[config.mk]
export PLATFORM = ihp-sg13g2
export DESIGN_NAME = alu_stream_unit_flat
export DESIGN_NICKNAME = d
export VERILOG_FILES = /design/src/rtl/alu_stream_if.sv /design/src/rtl/alu_stream_unit.sv /design/src/flat_wrapper.sv
export SDC_FILE = /design/constraint.sdc
export NUM_CORES = 1
export LEC_CHECK = 0
export ABC_AREA = 1
export BUFFER_PORTS_ARGS = -buffer_cell sg13g2_buf_4
export CORE_MARGIN = 20
export CORE_UTILIZATION = 50
export CTS_BUF_LIST = sg13g2_buf_4 sg13g2_buf_8 sg13g2_buf_16
export DETAILED_ROUTE_END_ITERATION = 12
export PLACE_DENSITY_LB_ADDON = 0.2
export REMOVE_ABC_BUFFERS = 1
export SETUP_SLACK_MARGIN = 0.1
export SLEW_MARGIN = 15
export SYNTH_ARGS = -nofsm -noshare
export SYNTH_HDL_FRONTEND = slang
export SYNTH_SLANG_ARGS = --single-unit
[constraint.sdc]
create_clock -name clk -period 1.78 [get_ports clk]
set_clock_uncertainty 0.1 [all_clocks]
set_input_delay 0.445 -clock clk [delete_from_list [all_inputs] [get_ports clk]]
set_output_delay 0.445 -clock clk [all_outputs]
set_load 0.005 [all_outputs]
[src/rtl/alu_stream_if.sv]
// Command and result handshake bundle for alu_stream_unit.
interface alu_stream_if #(parameter int WIDTH = 8);
   logic             in_valid;
   logic             in_ready;
   logic [2:0]       in_op;
   logic [WIDTH-1:0] in_a;
   logic [WIDTH-1:0] in_b;
   logic [WIDTH-1:0] data_out;
   logic [2:0]       data_type;
   logic [3:0]       flags;
   logic             out_valid;
   logic             out_ready;

   modport master (
      output in_valid, in_op, in_a, in_b, out_ready,
      input  in_ready, data_out, data_type, flags, out_valid
   );

   modport slave (
      input  in_valid, in_op, in_a, in_b, out_ready,
      output in_ready, data_out, data_type, flags, out_valid
   );
endinterface

[src/rtl/alu_stream_unit.sv]
// Streaming ALU: one registered compute stage feeding a show-ahead result FIFO.
module alu_stream_unit #(
   parameter int WIDTH    = 8,
   parameter int DEPTH    = 4,
   parameter int SATURATE = 0,
   parameter int CNT_W    = 16
) (
   input  logic             clk,
   input  logic             rst,
   alu_stream_if.slave      bus,
   output logic [CNT_W-1:0] result_count
);
   localparam int AW = $clog2(DEPTH);

   typedef struct packed {
      logic [WIDTH-1:0] res;
      logic [2:0]       op;
      logic [3:0]       flags;
   } entry_t;

   logic [WIDTH-1:0] a, b, res;
   logic [WIDTH:0]   add_x, sub_x;
   logic             c, v;
   entry_t           alu_e;

   assign a     = bus.in_a;
   assign b     = bus.in_b;
   assign add_x = {1'b0, a} + {1'b0, b};
   assign sub_x = {1'b0, a} - {1'b0, b};

   always_comb begin
      res = '0;
      c   = 1'b0;
      v   = 1'b0;
      case (bus.in_op)
         3'd0: begin
            res = add_x[WIDTH-1:0];
            c   = add_x[WIDTH];
            v   = (a[WIDTH-1] == b[WIDTH-1]) && (res[WIDTH-1] != a[WIDTH-1]);
         end
         3'd1: begin
            res = sub_x[WIDTH-1:0];
            c   = sub_x[WIDTH];
            v   = (a[WIDTH-1] != b[WIDTH-1]) && (res[WIDTH-1] != a[WIDTH-1]);
         end
         3'd2: res = a & b;
         3'd3: res = a | b;
         3'd4: res = a ^ b;
         3'd5: res = ~a;
         3'd6: begin
            res = {a[WIDTH-2:0], 1'b0};
            c   = a[WIDTH-1];
         end
         default: begin
            res = {a[WIDTH-1], a[WIDTH-1:1]};
            c   = a[0];
         end
      endcase
      // Overflow direction follows the sign of a for both ADD and SUB.
      if (SATURATE != 0 && v)
         res = a[WIDTH-1] ? {1'b1, {(WIDTH-1){1'b0}}} : {1'b0, {(WIDTH-1){1'b1}}};
      alu_e.res   = res;
      alu_e.op    = bus.in_op;
      alu_e.flags = {res == '0, res[WIDTH-1], c, v};
   end

   logic            stage_vld_q, stage_vld_d;
   entry_t          stage_q, stage_d;
   entry_t          mem_q [DEPTH];
   logic [AW-1:0]   wr_ptr_q, wr_ptr_d, rd_ptr_q, rd_ptr_d;
   logic [AW:0]     cnt_q, cnt_d;
   logic [CNT_W-1:0] res_cnt_q, res_cnt_d;
   logic [AW+1:0]   occ;
   logic            accept, push, pop, out_vld;
   entry_t          head;

   // The stage entry already holds a slot, so occupancy counts it.
   assign occ          = {1'b0, cnt_q} + {{(AW+1){1'b0}}, stage_vld_q};
   assign bus.in_ready = occ < (AW+2)'(DEPTH);
   assign accept       = bus.in_valid && bus.in_ready && !rst;
   assign out_vld      = cnt_q != '0;
   assign push         = stage_vld_q;
   assign pop          = out_vld && bus.out_ready;

   always_comb begin
      stage_vld_d = accept;
      stage_d     = alu_e;
      wr_ptr_d    = push ? wr_ptr_q + 1'b1 : wr_ptr_q;
      rd_ptr_d    = pop  ? rd_ptr_q + 1'b1 : rd_ptr_q;
      res_cnt_d   = pop  ? res_cnt_q + 1'b1 : res_cnt_q;
      cnt_d       = cnt_q;
      if (push && !pop)
         cnt_d = cnt_q + 1'b1;
      else if (!push && pop)
         cnt_d = cnt_q - 1'b1;
   end

   always_ff @(posedge clk) begin
      if (rst) begin
         stage_vld_q <= 1'b0;
         stage_q     <= '0;
         wr_ptr_q    <= '0;
         rd_ptr_q    <= '0;
         cnt_q       <= '0;
         res_cnt_q   <= '0;
      end else begin
         stage_vld_q <= stage_vld_d;
         stage_q     <= stage_d;
         wr_ptr_q    <= wr_ptr_d;
         rd_ptr_q    <= rd_ptr_d;
         cnt_q       <= cnt_d;
         res_cnt_q   <= res_cnt_d;
      end
   end

   always_ff @(posedge clk) begin
      if (push)
         mem_q[wr_ptr_q] <= stage_q;
   end

   assign head          = mem_q[rd_ptr_q];
   assign bus.out_valid = out_vld;
   assign bus.data_out  = out_vld ? head.res   : '0;
   assign bus.data_type = out_vld ? head.op    : '0;
   assign bus.flags     = out_vld ? head.flags : '0;
   assign result_count  = res_cnt_q;
endmodule

[src/flat_wrapper.sv]
// flat-port wrapper written by rule: the top's interface ports become plain ports
module alu_stream_unit_flat 
#(
   parameter int WIDTH    = 8,
   parameter int DEPTH    = 4,
   parameter int SATURATE = 0,
   parameter int CNT_W    = 16
)
  (clk, rst, result_count, bus_in_valid, bus_in_op, bus_in_a, bus_in_b, bus_out_ready, bus_in_ready, bus_data_out, bus_data_type, bus_flags, bus_out_valid);
  alu_stream_if #(.WIDTH(WIDTH)) bus_i ();
  input  logic clk;
  input  logic rst;
  output logic [CNT_W-1:0] result_count;
  input wire logic [$bits(bus_i.in_valid)-1:0] bus_in_valid;
  input wire logic [$bits(bus_i.in_op)-1:0] bus_in_op;
  input wire logic [$bits(bus_i.in_a)-1:0] bus_in_a;
  input wire logic [$bits(bus_i.in_b)-1:0] bus_in_b;
  input wire logic [$bits(bus_i.out_ready)-1:0] bus_out_ready;
  output wire logic [$bits(bus_i.in_ready)-1:0] bus_in_ready;
  output wire logic [$bits(bus_i.data_out)-1:0] bus_data_out;
  output wire logic [$bits(bus_i.data_type)-1:0] bus_data_type;
  output wire logic [$bits(bus_i.flags)-1:0] bus_flags;
  output wire logic [$bits(bus_i.out_valid)-1:0] bus_out_valid;
  assign bus_i.in_valid = bus_in_valid;
  assign bus_i.in_op = bus_in_op;
  assign bus_i.in_a = bus_in_a;
  assign bus_i.in_b = bus_in_b;
  assign bus_i.out_ready = bus_out_ready;
  assign bus_in_ready = bus_i.in_ready;
  assign bus_data_out = bus_i.data_out;
  assign bus_data_type = bus_i.data_type;
  assign bus_flags = bus_i.flags;
  assign bus_out_valid = bus_i.out_valid;
  alu_stream_unit #(.WIDTH(WIDTH), .DEPTH(DEPTH), .SATURATE(SATURATE), .CNT_W(CNT_W)) u_core (.clk(clk), .rst(rst), .bus(bus_i), .result_count(result_count));
endmodule
# == Word-level counts from Yosys, hierarchy flattened ==
# Memories as Yosys holds them, arrays and structs flattened. A register that Yosys moved wholly into a read port is not among the register bits.
# Cells that the tools add are included.
# totals
regBits,39
mem_bits_rw,60
in_bits,23
out_inout_bits,33
word_cells,59
mem_count,1
# memory_table
memory,words,width,read_ports,rd_ports_with_merged_regs,wr,line_no,source
u_core.mem_q,4,15,1,1,1,alu_stream_unit.sv:69,entry_t mem_q [DEPTH];
# classes
add_sub_neg,8
magnitude_cmp,1
eq_ne,10
muxes,12
n_bitwise,4
reduce_logical,15
# op_table
cell,n
$pmux W8 S7,1
$add A16 B1 Y16 const B,1
$add A8 B8 Y9,1
$eq A3 B3 Y1 const B,3
$mux W3,3
$sub A8 B8 Y9,1
$and A8 B8 Y8,1
$logic_not A8 Y1,1
$mux W8,1
$not A8 Y8,1
$or A8 B8 Y8,1
$xor A8 B8 Y8,1
$logic_and A1 B1 Y1,7
$eq A3 B2 Y1 const B,2
$add A2 B1 Y2 const B,2
$add A3 B1 Y4,1
$lt A4 B3 Y1 const B,1
$mux W2,2
$mux W4,1
$pmux W1 S4,1
$reduce_or A4 Y1,1
$add A3 B1 Y3 const B,1
$eq A3 B1 Y1 const B,1
$logic_not A1 Y1,3
8 further kinds,11

# == Logic depth before layout (Yosys ltp) ==
# Gate-level depths: netlist of run 1.
# logic_depth
word_depth,5
mapped_depth,18
depth_no_buf,18

# == Least setup slack after synthesis of run 1 ==
# Ideal clock, no wire load.
# synth_path
path_kind,input port to flip-flop
start,in bus_in_a[1]
end,reg u_core.stage_q[2] in the netlist's numbering
setup_ns,0.126
arrival_ns,1.458
required_ns,1.554
setup_slack_ns,0.096
cell_stages,17
path_buffers,1
path_cell_list,buf_8 xnor2_1 nand2_1 nand2_1 nand2_2 nand2_1 nand2_2 nand2_1 nand2_2 nand2_1 nand2_2 nand2_1 nand2_2 nand2_1 nand2_1 nand3_1 a21oi_1
# synth_via
elab_chain_len,2
word_cells_on_any_way,3
classes_between,2 x add/sub; 1 x mux
# synth_rtl
item,line_no,source
"start, declared",flat_wrapper.sv:16,input wire logic [$bits(bus_i.in_a)-1:0] bus_in_a;
$sub A8 B8 Y9 or $add A8 B8 Y9 (tied branches),"alu_stream_unit.sv:29, alu_stream_unit.sv:28",
$pmux W8 S7 (*),alu_stream_unit.sv:35,case (bus.in_op)
"end signal, assigned",alu_stream_unit.sv:108,stage_q <= stage_d;
"end, declared",alu_stream_unit.sv:68,"entry_t stage_q, stage_d;"
# Mark *: on every way between the ends. The rest lies on a longest branch, timed or not.
# A chain may end at the register's enable or synchronous reset.

==> impl_metrics.xml, run 1 <==
<?xml version="1.0" encoding="UTF-8"?>
<metrics>
  <group name="power_and_ir_drop">
    <metric name="p_sw_share" unit="%">21.5</metric>
    <metric name="power.ir.vdd_worst" unit="mV">10.5</metric>
    <metric name="p_int" unit="mW">5.61</metric>
    <metric name="leakagePower" unit="nW">437</metric>
    <metric name="share_comb_of_total_power" unit="%">22.3</metric>
    <metric name="power_frac_seq" unit="%">49.9</metric>
    <metric name="power.clock.fraction" unit="%">27.8</metric>
    <metric name="power_density" unit="mW/mm^2">572</metric>
    <metric name="switching_power_total" unit="mW">1.54</metric>
  </group>
  <group name="worst_setup_path">
    <metric name="critPathArrivalTime" unit="ps">1220</metric>
    <metric name="r2r-start" unit="">u_core.cnt_q[1]$_SDFFE_PP0P_</metric>
    <metric name="worst-r2r-cell-count" unit="">17</metric>
    <metric name="critical_path_required" unit="ps">1230</metric>
    <metric name="cp-end-kind" unit="">primary output</metric>
    <metric name="timing.critical_path.from_type" unit="">register</metric>
    <metric name="crit_type" unit="">register to primary output</metric>
    <metric name="crit_path_max_fanout" unit="">8</metric>
    <metric name="regToRegSetupSlack" unit="ps">90</metric>
    <metric name="rr_endpoint" unit="">u_core.result_count[10]$_SDFFE_PP0P_</metric>
  </group>
  <group name="drt">
    <metric name="drt-total-wl" unit="um">17800</metric>
    <metric name="route.vias.total" unit="">4947</metric>
    <metric name="detail_route.wl_per_cell" unit="um">19.9</metric>
    <metric name="drtIter0Drc" unit="">223</metric>
    <metric name="drtPass1Iterations" unit="">4</metric>
    <metric name="viasPerCell" unit="">5.53</metric>
    <metric name="antenna_violating_nets_left" unit="">0</metric>
    <metric name="remaining_drc_errors" unit="">0</metric>
  </group>
  <group name="yosys">
    <metric name="yosysSeqAreaShare" unit="%">49.5</metric>
    <metric name="yosys_register_bits" unit="">96</metric>
    <metric name="post_synth.cell_area_avg" unit="um^2">14.1</metric>
    <metric name="syn_area" unit="mm^2">0.00950</metric>
    <metric name="synth_top_flop_cell" unit="">sg13g2_dfrbpq_1</metric>
    <metric name="yosys.cell_types.count" unit="">30</metric>
    <metric name="yosysWarnings" unit="">1</metric>
    <metric name="synthesis.instances" unit="">672</metric>
  </group>
  <group name="timing">
    <metric name="timing.final.setup_violations" unit="">0</metric>
    <metric name="worst_pin_slew" unit="ps">396</metric>
    <metric name="period_needed" unit="ps">1770</metric>
    <metric name="share_of_the_clock_period_used_by_the_worst_path_after_layout" unit="%">99.4</metric>
    <metric name="final.setup.tns" unit="ps">0</metric>
    <metric name="pins_over_their_fanout_limit" unit="">1</metric>
    <metric name="timing_hold_violations_final" unit="">0</metric>
    <metric name="timing.max_slew.rel_slack" unit="%">84.2</metric>
    <metric name="fmaxAchievable" unit="MHz">565</metric>
    <metric name="slew_viol_final" unit="">0</metric>
    <metric name="grt_setup_unrepaired" unit="">yes</metric>
  </group>
  <group name="worst_hold_path">
    <metric name="hold_path_class" unit="">input pin to register</metric>
    <metric name="worst_hold_path.num_cells" unit="">2</metric>
    <metric name="hold_path_startpoint" unit="">bus_in_valid</metric>
    <metric name="timing.hold.worst_endpoint" unit="">u_core.push$_SDFF_PP0_</metric>
  </group>
  <group name="global_routing">
    <metric name="grt_pass1_vias" unit="">4937</metric>
    <metric name="grt_overflow_total" unit="">0</metric>
    <metric name="grt_start_max_net_pins" unit="">17</metric>
    <metric name="antenna_found_initial" unit="">0</metric>
    <metric name="track_usage" unit="%">7.83</metric>
    <metric name="global_route_wire_length_before_repair" unit="um">28800</metric>
  </group>
  <group name="final_layout">
    <metric name="area_growth_syn_to_layout" unit="%">31.7</metric>
    <metric name="num-fill-cells" unit="">875</metric>
    <metric name="layout_common_cells" unit="">96 x sg13g2_tiehi, 92 x sg13g2_nand2_1, 90 x sg13g2_dfrbpq_1</metric>
    <metric name="final-seq-area" unit="mm^2">0.00471</metric>
    <metric name="final_nets" unit="">919</metric>
    <metric name="antenna_cells" unit="">0</metric>
    <metric name="footprint_of_the_multi_input_gates" unit="mm^2">0.00424</metric>
    <metric name="commonest_non_fill_non_tap_cell_in_the_layout" unit="">sg13g2_tiehi</metric>
    <metric name="fraction_of_final_layout_cells_with_drive_strength_greater_than_1" unit="%">16.6</metric>
    <metric name="stdcell_count" unit="">894</metric>
  </group>
  <group name="clock_tree">
    <metric name="max-clock-path-buffers" unit="">2</metric>
    <metric name="tritoncts_clock_tree" unit="">built</metric>
    <metric name="worstSkewPairLatency" unit="ps">460</metric>
    <metric name="h-tree-depth" unit="">4</metric>
    <metric name="cts-hold-fix-buffers" unit="">0</metric>
    <metric name="cts_root_buffer" unit="">sg13g2_buf_4</metric>
    <metric name="cts_inserted_buffers" unit="">17</metric>
    <metric name="clock_sink_count" unit="">96</metric>
    <metric name="path_clk_slew" unit="ps">40</metric>
  </group>
  <group name="placed_design">
    <metric name="buffer_ports.inserted" unit="">55</metric>
    <metric name="place_congestion" unit="">0.521</metric>
    <metric name="place_inst" unit="">861</metric>
    <metric name="dp.final_hpwl" unit="um">13900</metric>
  </group>
  <group name="die">
    <metric name="number_of_core_rows" unit="">35</metric>
    <metric name="initial_core_util" unit="%">52.3</metric>
    <metric name="core" unit="mm^2">0.0182</metric>
    <metric name="dieHeight" unit="um">178</metric>
    <metric name="die_w" unit="um">178</metric>
    <metric name="nWellTaps" unit="">0</metric>
    <metric name="floorplan.die_area" unit="mm^2">0.0316</metric>
    <metric name="pin_count" unit="">56</metric>
  </group>
  <group name="run_status">
    <metric name="violated_checks" unit="">fanout limit</metric>
    <metric name="run_status" unit="">finished, violations left</metric>
  </group>
  <group name="job">
    <metric name="cap_violations" unit="">0</metric>
  </group>
</metrics>
sequential cells by signal (all words and copies together), names as in the netlist, named ones only:
signal,flops
u_core.cnt_q,3
u_core.rd_ptr_q,2
u_core.mem_q,56
u_core.stage_q,14
u_core.wr_ptr_q,2
u_core.push,1
u_core.result_count,16
routing by layer:
metal / up-vias / wire, um / global-route usage, %
Metal1: 2621 / - / -
Metal5: - / 21 / 0
Metal3: 133 / 7560 / 12.0
Metal4: 4 / 708 / 0.0144
Metal2: 2189 / 9550 / 20.2
area by class of cell:
type                    instances  share of cell area (%)
clock buffers                  17                    5.92
multi-input cells             468                    33.9
flip-flops and latches         96                    37.7
tie cells                      96                    5.57
repair buffers                142                    13.5
inverters                      75                    3.44
stage by stage:
stage | worst slack [ps] | power [mW] | hold slack (ps) | cell area, um^2 | util, %
2_1_floorplan | 119 | 4.26 | 166 | 9940 | -
3_5_place_dp | -73.6 | 4.88 | 179 | 11300 | 62.2
6_report | 10.7 | 7.15 | 49.4 | 12500 | 68.9
5_1_grt | -79.3 | 7.48 | 18.5 | 12500 | 68.9
3_3_place_gp | -19.8 | 4.84 | 176 | 11300 | 62.2
4_1_cts | 4.27 | 7.08 | 32.6 | 12300 | 68.0
worst max path at each step:
stage,end,slack [ps],cells past startpoint
after floorplan,u_core.stage_q[3]$_SDFF_PP0_,120,15
after global placement,u_core.stage_q[3]$_SDFF_PP0_,-20,13
after detailed placement,u_core.stage_q[2]$_SDFF_PP0_,-70,16
after CTS,bus_data_out[6],4,7
after global routing,u_core.result_count[12]$_SDFFE_PP0P_,-80,17
final,bus_flags[3],10,7
what timing repair did:
action | in CTS | in global routing
endpoints found under the setup margin | 15 | 21
setup buffers | 6 | 10
resized for setup | 44 | 17
pin swaps | 17 | 16
cells by family after synthesis:
kind of cell    count (synthesis)  synth area share (%)
other cells                     1                0.0764
buf+inv                       107                  6.99
compound gates                142                  14.0
xor+xnor                        7                  1.07
flops                          96                  49.5
simple gates                  319                  28.4
power by group through the flow:
stage / clock network [mW] / logic (mW) / registers, mW
6_report: 1.99 / 1.60 / 3.57
5_1_grt: 2.13 / 1.76 / 3.59
4_1_cts: 2.03 / 1.49 / 3.57
3_5_place_dp: 0 / 1.29 / 3.59
3_3_place_gp: 0 / 1.26 / 3.58
2_1_floorplan: 0 / 0.710 / 3.56
critical path, cell delays in order, from the launching register on:
cell and delay, ps:
sg13g2_dfrbpq_2 220, sg13g2_inv_4 50, sg13g2_buf_16 80, sg13g2_buf_16 80, sg13g2_buf_8 70, sg13g2_o21ai_1 90, sg13g2_a21oi_1 90, sg13g2_buf_4 90
synth_stat cells, types with 4 or more instances:
library cell | instances | share of area (%)
sg13g2_a21oi_1 | 60 | 5.7
sg13g2_nor2b_2 | 4 | 0.53
sg13g2_o21ai_1 | 68 | 6.5
sg13g2_a22oi_1 | 9 | 1.0
sg13g2_xnor2_1 | 4 | 0.61
sg13g2_nand2_2 | 17 | 1.9
sg13g2_buf_1 | 29 | 2.2
sg13g2_dfrbpq_1 | 96 | 49
sg13g2_and2_1 | 5 | 0.48
sg13g2_nor3_1 | 28 | 2.7
sg13g2_nand4_1 | 5 | 0.57
sg13g2_nand2_1 | 92 | 7.0
sg13g2_nand3_1 | 41 | 3.9
sg13g2_nor2b_1 | 10 | 0.95
sg13g2_nand2b_1 | 38 | 3.6
sg13g2_inv_1 | 73 | 4.2
sg13g2_nor2_1 | 70 | 5.3
sg13g2_a221oi_1 | 4 | 0.61
Note: power is estimated with default switching activity, not from simulation.
==> run 2: changes to the inputs <==
--- a/config.mk
+++ b/config.mk
@@ -7,10 +7,13 @@
 export LEC_CHECK = 0
 export ABC_AREA = 1
 export BUFFER_PORTS_ARGS = -buffer_cell sg13g2_buf_4
+export CELL_PAD_IN_SITES_DETAIL_PLACEMENT = 1
+export CELL_PAD_IN_SITES_GLOBAL_PLACEMENT = 2
 export CORE_MARGIN = 20
-export CORE_UTILIZATION = 50
+export CORE_UTILIZATION = 38
 export CTS_BUF_LIST = sg13g2_buf_4 sg13g2_buf_8 sg13g2_buf_16
 export DETAILED_ROUTE_END_ITERATION = 12
+export GPL_TIMING_DRIVEN = 0
 export PLACE_DENSITY_LB_ADDON = 0.2
 export REMOVE_ABC_BUFFERS = 1
 export SETUP_SLACK_MARGIN = 0.1
==> run 2 against run 1 <==
Against the previous run: die area rose by 24%; critical path type is now register to register; routed wire length increased by 25%; worst hold slack improved by 140 ps; sequential share of layout area is 2.0 points lower; highest routed layer is now Metal4; fmax is 0.48% lower; the run still ends with fanout limit unresolved; via count increased by 0.95%; combinational power up 22%; critical path depth rose by 11.
==> impl_metrics.xml, run 2 (synthesized netlist as in run 1, its figures left out) <==
<?xml version="1.0" encoding="UTF-8"?>
<metrics>
  <group name="final_layout">
    <metric name="largest_register_ff_count" unit="">56</metric>
    <metric name="commonest_non_fill_non_tap_cell_in_the_layout" unit="">sg13g2_tiehi</metric>
    <metric name="finish.utilization" unit="%">53.9</metric>
    <metric name="fraction_of_final_layout_cells_with_drive_strength_greater_than_1" unit="%">20.6</metric>
    <metric name="num-fill-cells" unit="">1732</metric>
    <metric name="area_growth_syn_to_layout" unit="%">38.8</metric>
    <metric name="final_design_area_no_fill" unit="mm^2">0.0132</metric>
    <metric name="final_nets" unit="">953</metric>
    <metric name="stdcell_count" unit="">928</metric>
    <metric name="final-seq-area" unit="mm^2">0.00471</metric>
    <metric name="antenna_cells" unit="">0</metric>
    <metric name="footprint_of_the_multi_input_gates" unit="mm^2">0.00434</metric>
    <metric name="largest_register_by_flop_count" unit="">u_core.mem_q</metric>
    <metric name="layout_common_cells" unit="">96 x sg13g2_tiehi, 93 x sg13g2_dfrbpq_1, 83 x sg13g2_buf_1</metric>
  </group>
  <group name="drt">
    <metric name="viasPerCell" unit="">5.38</metric>
    <metric name="route.vias.total" unit="">4994</metric>
    <metric name="drtPass1Iterations" unit="">4</metric>
    <metric name="drtIter0Drc" unit="">212</metric>
    <metric name="antenna_violating_nets_left" unit="">0</metric>
    <metric name="detail_route.wl_per_cell" unit="um">24.0</metric>
    <metric name="remaining_drc_errors" unit="">0</metric>
    <metric name="drt-total-wl" unit="um">22300</metric>
  </group>
  <group name="worst_setup_path">
    <metric name="cp-end-kind" unit="">register</metric>
    <metric name="crit_path_max_fanout" unit="">4</metric>
    <metric name="timing.critical_path.from_type" unit="">register</metric>
    <metric name="crit_type" unit="">register to register</metric>
    <metric name="crit_top_cell" unit="">sg13g2_buf_1</metric>
    <metric name="cpMaxStageDelayCell" unit="">sg13g2_dfrbpq_2</metric>
    <metric name="critical_path_buf_inv_count" unit="">12</metric>
    <metric name="critical_path_required" unit="ps">1850</metric>
    <metric name="critical_path.max_stage_delay" unit="ps">200</metric>
    <metric name="cp_cell_sequence" unit="">nor2_2 -&gt; nand2_2 -&gt; nand2_2 -&gt; buf_8 -&gt; nor4_2 -&gt; buf_2 -&gt; buf_2 -&gt; buf_2 -&gt; buf_2 -&gt; buf_1 -&gt; buf_1 -&gt; buf_1 -&gt; buf_1 -&gt; buf_1 -&gt; buf_1 -&gt; buf_2 -&gt; nor2_2 -&gt; nor3_2</metric>
    <metric name="cpLargestDelayFamily" unit="">buffers and inverters</metric>
    <metric name="critPathArrivalTime" unit="ps">1850</metric>
  </group>
  <group name="clock_tree">
    <metric name="cts_root_buffer" unit="">sg13g2_buf_8</metric>
    <metric name="cts-hold-fix-buffers" unit="">0</metric>
    <metric name="cts_inserted_buffers" unit="">17</metric>
    <metric name="h-tree-depth" unit="">4</metric>
    <metric name="path_clk_slew" unit="ps">30</metric>
    <metric name="max-clock-path-buffers" unit="">2</metric>
    <metric name="tritoncts_clock_tree" unit="">built</metric>
    <metric name="worstSkewPairLatency" unit="ps">300</metric>
    <metric name="clock_sink_count" unit="">96</metric>
  </group>
  <group name="global_routing">
    <metric name="grt_overflow_total" unit="">0</metric>
    <metric name="grt_pass1_vias" unit="">5315</metric>
    <metric name="antenna_found_initial" unit="">0</metric>
    <metric name="track_usage" unit="%">7.52</metric>
    <metric name="grt_start_max_net_pins" unit="">17</metric>
    <metric name="global_route_wire_length_before_repair" unit="um">34100</metric>
  </group>
  <group name="timing">
    <metric name="share_of_the_clock_period_used_by_the_worst_path_after_layout" unit="%">99.9</metric>
    <metric name="period_needed" unit="ps">1780</metric>
    <metric name="grt_setup_unrepaired" unit="">yes</metric>
    <metric name="hold_ws" unit="ps">188</metric>
    <metric name="timing.final.setup_violations" unit="">0</metric>
    <metric name="fmaxAchievable" unit="MHz">562</metric>
    <metric name="slew_viol_final" unit="">0</metric>
    <metric name="timing_hold_violations_final" unit="">0</metric>
    <metric name="timing.max_slew.rel_slack" unit="%">79.6</metric>
    <metric name="final_critical_path_setup_slack" unit="ps">2.17</metric>
    <metric name="worst_pin_slew" unit="ps">512</metric>
    <metric name="final.setup.tns" unit="ps">0</metric>
    <metric name="pins_over_their_fanout_limit" unit="">1</metric>
  </group>
  <group name="die">
    <metric name="core" unit="mm^2">0.0245</metric>
    <metric name="floorplan.die_area" unit="mm^2">0.0393</metric>
    <metric name="initial_core_util" unit="%">38.8</metric>
    <metric name="number_of_core_rows" unit="">41</metric>
    <metric name="dieHeight" unit="um">198</metric>
    <metric name="pin_count" unit="">56</metric>
    <metric name="nWellTaps" unit="">0</metric>
    <metric name="die_w" unit="um">198</metric>
  </group>
  <group name="power_and_ir_drop">
    <metric name="power.ir.vdd_worst" unit="mV">15.3</metric>
    <metric name="share_comb_of_total_power" unit="%">26.1</metric>
    <metric name="power" unit="mW">7.50</metric>
    <metric name="power_frac_seq" unit="%">47.5</metric>
    <metric name="switching_power_total" unit="mW">1.67</metric>
    <metric name="power.clock.fraction" unit="%">26.4</metric>
    <metric name="p_int" unit="mW">5.83</metric>
    <metric name="power_density" unit="mW/mm^2">569</metric>
    <metric name="p_sw_share" unit="%">22.3</metric>
    <metric name="leakagePower" unit="nW">691</metric>
  </group>
  <group name="run_status">
    <metric name="violated_checks" unit="">fanout limit</metric>
    <metric name="run_status" unit="">finished, violations left</metric>
  </group>
  <group name="placed_design">
    <metric name="detailedPlace.worstSlack" unit="ps">-266</metric>
    <metric name="dpl-instance-area" unit="mm^2">0.0111</metric>
    <metric name="place_congestion" unit="">0.510</metric>
    <metric name="place_inst" unit="">833</metric>
    <metric name="buffer_ports.inserted" unit="">55</metric>
    <metric name="dp.final_hpwl" unit="um">16000</metric>
  </group>
  <group name="job">
    <metric name="cap_violations" unit="">0</metric>
  </group>
  <group name="worst_hold_path">
    <metric name="hold_path_class" unit="">register to register</metric>
  </group>
</metrics>
## run 2: cell count changes in the layout (fill, tap and decap cells not counted), sizes merged
cell and delta:
buf +34
## run 2: what timing repair did
item	4_1_cts	5_1_grt
gates resized for setup	49	89
setup buffers	32	46
setup endpoints to repair	21	27
pin swaps	8	36
## run 2: worst reg2reg max path, stage delays in order, from the launching register on
cell and delay (ps):
sg13g2_dfrbpq_2 200, sg13g2_nor2_2 50, sg13g2_nand2_2 50, sg13g2_nand2_2 70, sg13g2_buf_8 90, sg13g2_nor4_2 100, sg13g2_buf_2 110, sg13g2_buf_2 70
sg13g2_buf_2 80, sg13g2_buf_2 80, sg13g2_buf_1 60, sg13g2_buf_1 60, sg13g2_buf_1 60, sg13g2_buf_1 80, sg13g2_buf_1 90, sg13g2_buf_1 90
sg13g2_buf_2 80, sg13g2_nor2_2 40, sg13g2_nor3_2 80
## run 2: layer usage
| layer | track usage (%) | routed length (um) |
|---|---|---|
| Metal4 | 0.0456 | 250 |
| Metal2 | 19.7 | 12900 |
| Metal3 | 11.4 | 9140 |
| Metal5 | 0 | 0 |
## run 2: power by group through the flow
stage	Sequential [mW]	Combinational, mW	Clock (mW)
floorplan	3.56	0.710	0
global placement	3.59	1.19	0
detailed placement	3.59	1.33	0
CTS	3.57	1.56	2.02
global route	3.59	2.14	2.11
finish	3.56	1.96	1.98
## run 2: cell type report
type	count	share of cell area [%]
Timing Repair Buffer	176	17.1
Multi-Input combinational cell	468	32.9
Inverter	75	3.32
Tie cell	96	5.28
Sequential cell	96	35.7
Clock buffer	17	5.68
## run 2: worst paths after layout
| kind | from | end | slack, ps | depth (start not counted) |
|---|---|---|---|---|
| setup reg to reg | u_core.cnt_q[0]$_SDFFE_PP0P_ | u_core.result_count[3]$_SDFFE_PP0P_ | 2 | 18 |
| hold reg to reg | u_core.mem_q[0][2]$_DFFE_PP_ | u_core.mem_q[0][2]$_DFFE_PP_ | 190 | 2 |
| setup / recovery | u_core.cnt_q[0]$_SDFFE_PP0P_ | u_core.result_count[3]$_SDFFE_PP0P_ | 2 | 18 |
| hold / removal | u_core.mem_q[0][2]$_DFFE_PP_ | u_core.mem_q[0][2]$_DFFE_PP_ | 190 | 2 |
==> run 3: changes to the inputs <==
--- a/config.mk
+++ b/config.mk
@@ -6,13 +6,13 @@
 export NUM_CORES = 1
 export LEC_CHECK = 0
 export ABC_AREA = 1
-export BUFFER_PORTS_ARGS = -buffer_cell sg13g2_buf_4
 export CELL_PAD_IN_SITES_DETAIL_PLACEMENT = 1
 export CELL_PAD_IN_SITES_GLOBAL_PLACEMENT = 2
 export CORE_MARGIN = 20
-export CORE_UTILIZATION = 38
+export CORE_UTILIZATION = 40
 export CTS_BUF_LIST = sg13g2_buf_4 sg13g2_buf_8 sg13g2_buf_16
 export DETAILED_ROUTE_END_ITERATION = 12
+export DONT_BUFFER_PORTS = 1
 export GPL_TIMING_DRIVEN = 0
 export PLACE_DENSITY_LB_ADDON = 0.2
 export REMOVE_ABC_BUFFERS = 1
==> run 3 against run 2 <==
Against the previous run: the run still ends with fanout limit unresolved; sequential share of layout area grew 5.1 points; count of clock-buffer cells in the layout unchanged; die area decreased by 4.0%; utilization decreased by 4.1 points; fmax up 11%; cell area shrank 12%; clock power barely moved; critical path depth down 11; flip-flop and latch count stayed put; first-iteration DRC count is 21% lower.
==> impl_metrics.xml, run 3 (synthesized netlist as in run 1, its figures left out) <==
<?xml version="1.0" encoding="UTF-8"?>
<metrics>
  <group name="run_status">
    <metric name="run_status" unit="">finished, violations left</metric>
    <metric name="violated_checks" unit="">fanout limit</metric>
  </group>
  <group name="global_routing">
    <metric name="track_usage" unit="%">7.56</metric>
    <metric name="antenna_found_initial" unit="">0</metric>
    <metric name="grt_start_max_net_pins" unit="">35</metric>
    <metric name="grt_pass1_vias" unit="">4845</metric>
    <metric name="grt_overflow_total" unit="">0</metric>
    <metric name="global_route_wire_length_before_repair" unit="um">32300</metric>
  </group>
  <group name="worst_setup_path">
    <metric name="critPathArrivalTime" unit="ps">1050</metric>
    <metric name="crit_path_max_fanout" unit="">4</metric>
    <metric name="critical_path_required" unit="ps">1230</metric>
    <metric name="cp-end-kind" unit="">primary output</metric>
    <metric name="crit_type" unit="">register to primary output</metric>
    <metric name="timing.critical_path.from_type" unit="">register</metric>
  </group>
  <group name="final_layout">
    <metric name="largest_register_ff_count" unit="">56</metric>
    <metric name="num-fill-cells" unit="">1646</metric>
    <metric name="fraction_of_final_layout_cells_with_drive_strength_greater_than_1" unit="%">11.7</metric>
    <metric name="final_nets" unit="">853</metric>
    <metric name="layout_common_cells" unit="">96 x sg13g2_tiehi, 90 x sg13g2_nand2_1, 89 x sg13g2_dfrbpq_1</metric>
    <metric name="footprint_of_the_multi_input_gates" unit="mm^2">0.00424</metric>
    <metric name="area_growth_syn_to_layout" unit="%">21.6</metric>
    <metric name="largest_register_by_flop_count" unit="">u_core.mem_q</metric>
    <metric name="commonest_non_fill_non_tap_cell_in_the_layout" unit="">sg13g2_tiehi</metric>
    <metric name="stdcell_count" unit="">828</metric>
    <metric name="final_design_area_no_fill" unit="mm^2">0.0116</metric>
    <metric name="antenna_cells" unit="">0</metric>
    <metric name="final-seq-area" unit="mm^2">0.00472</metric>
  </group>
  <group name="drt">
    <metric name="drtPass1Iterations" unit="">4</metric>
    <metric name="antenna_violating_nets_left" unit="">0</metric>
    <metric name="remaining_drc_errors" unit="">0</metric>
    <metric name="drt-total-wl" unit="um">20900</metric>
    <metric name="drtIter0Drc" unit="">167</metric>
    <metric name="viasPerCell" unit="">5.54</metric>
    <metric name="detail_route.wl_per_cell" unit="um">25.3</metric>
    <metric name="route.vias.total" unit="">4589</metric>
  </group>
  <group name="power_and_ir_drop">
    <metric name="power_density" unit="mW/mm^2">593</metric>
    <metric name="power.ir.vdd_worst" unit="mV">7.13</metric>
    <metric name="leakagePower" unit="nW">704</metric>
    <metric name="power" unit="mW">6.85</metric>
  </group>
  <group name="timing">
    <metric name="final.setup.tns" unit="ps">0</metric>
    <metric name="share_of_the_clock_period_used_by_the_worst_path_after_layout" unit="%">89.6</metric>
    <metric name="period_needed" unit="ps">1590</metric>
    <metric name="grt_setup_unrepaired" unit="">yes</metric>
    <metric name="timing_hold_violations_final" unit="">0</metric>
    <metric name="pins_over_their_fanout_limit" unit="">1</metric>
    <metric name="fmaxAchievable" unit="MHz">627</metric>
    <metric name="timing.max_slew.rel_slack" unit="%">77.8</metric>
    <metric name="slew_viol_final" unit="">0</metric>
    <metric name="timing.final.setup_violations" unit="">0</metric>
    <metric name="worst_pin_slew" unit="ps">556</metric>
  </group>
  <group name="placed_design">
    <metric name="place_inst" unit="">774</metric>
    <metric name="buffer_ports.inserted" unit="">0</metric>
    <metric name="dpl-instance-area" unit="mm^2">0.0102</metric>
    <metric name="place_congestion" unit="">0.503</metric>
    <metric name="dp.final_hpwl" unit="um">15800</metric>
  </group>
  <group name="die">
    <metric name="nWellTaps" unit="">0</metric>
    <metric name="number_of_core_rows" unit="">40</metric>
    <metric name="initial_core_util" unit="%">40.9</metric>
    <metric name="die_w" unit="um">194</metric>
    <metric name="dieHeight" unit="um">194</metric>
    <metric name="floorplan.die_area" unit="mm^2">0.0377</metric>
    <metric name="pin_count" unit="">56</metric>
    <metric name="core" unit="mm^2">0.0232</metric>
  </group>
  <group name="clock_tree">
    <metric name="max-clock-path-buffers" unit="">2</metric>
    <metric name="cts_inserted_buffers" unit="">17</metric>
    <metric name="h-tree-depth" unit="">4</metric>
    <metric name="clock_sink_count" unit="">96</metric>
    <metric name="path_clk_slew" unit="ps">30</metric>
    <metric name="worstSkewPairLatency" unit="ps">300</metric>
    <metric name="tritoncts_clock_tree" unit="">built</metric>
    <metric name="cts_root_buffer" unit="">sg13g2_buf_8</metric>
    <metric name="cts-hold-fix-buffers" unit="">0</metric>
  </group>
  <group name="worst_hold_path">
    <metric name="hold_path_class" unit="">input pin to register</metric>
  </group>
  <group name="job">
    <metric name="cap_violations" unit="">0</metric>
  </group>
</metrics>
run 3: changes by cell type in the layout (fill, tap and decap cells not counted), sizes merged:
| cell | change |
|---|---|
| buf | -100 |
run 3: final timing paths:
check,depth (start not counted),start,slack [ps],to
worst max-delay path,7,register,190,bus_data_out[5]
worst min-delay path,1,rst,100,u_core.result_count[14]$_SDFFE_PP0P_
worst min register to register,2,u_core.mem_q[1][4]$_DFFE_PP_,190,u_core.mem_q[1][4]$_DFFE_PP_
worst max register to register,17,u_core.cnt_q[1]$_SDFFE_PP0P_,190,u_core.result_count[12]$_SDFFE_PP0P_
run 3: critical path: stages (launching register included):
cell and delay (ps):
sg13g2_dfrbpq_2 200, sg13g2_buf_8 80, sg13g2_inv_2 40, sg13g2_buf_8 80
sg13g2_buf_4 80, sg13g2_nand2b_1 40, sg13g2_nand3_1 110, sg13g2_a21oi_2 110
run 3: repair_timing:
item	CTS	global route
gates cloned	0	0
gates resized for setup	36	36
endpoints found under the setup margin	18	26
setup buffers	20	17
pin swaps	8	20
endpoints found under the hold margin	0	0
run 3: power breakdown:
part | switching [mW] | internal (mW)
Combinational | 0.773 | 0.538
Sequential | 0.123 | 3.44
Clock | 0.631 | 1.34
Total | 1.53 | 5.32
run 3: routing by layer:
layer | track usage, % | up-vias | wire length [um] | share of wire (%)
Metal1 | - | 2488 | - | -
Metal2 | 19.5 | 2043 | 12000 | 58
Metal3 | 11.6 | 58 | 8550 | 41
Metal4 | 0.0479 | 0 | 316 | 1.5
Metal5 | 0 | - | 0 | 0
run 3: through the flow:
step	hold WS [ps]	worst slack [ps]	utilization, %
2_1_floorplan	166	119	-
3_3_place_gp	175	-358	42.8
3_5_place_dp	179	-196	44.0
4_1_cts	101	102	48.6
5_1_grt	90.8	26.7	49.8
6_report	103	185	49.8
run 3: final cells by class:
cell class                 instances  area share, %
sequential                        96           40.8
multi-input combinational        468           36.7
clock buffer                      17           6.48
timing repair buffer              76           6.36
tie                               96           6.03
inverter                          75           3.63
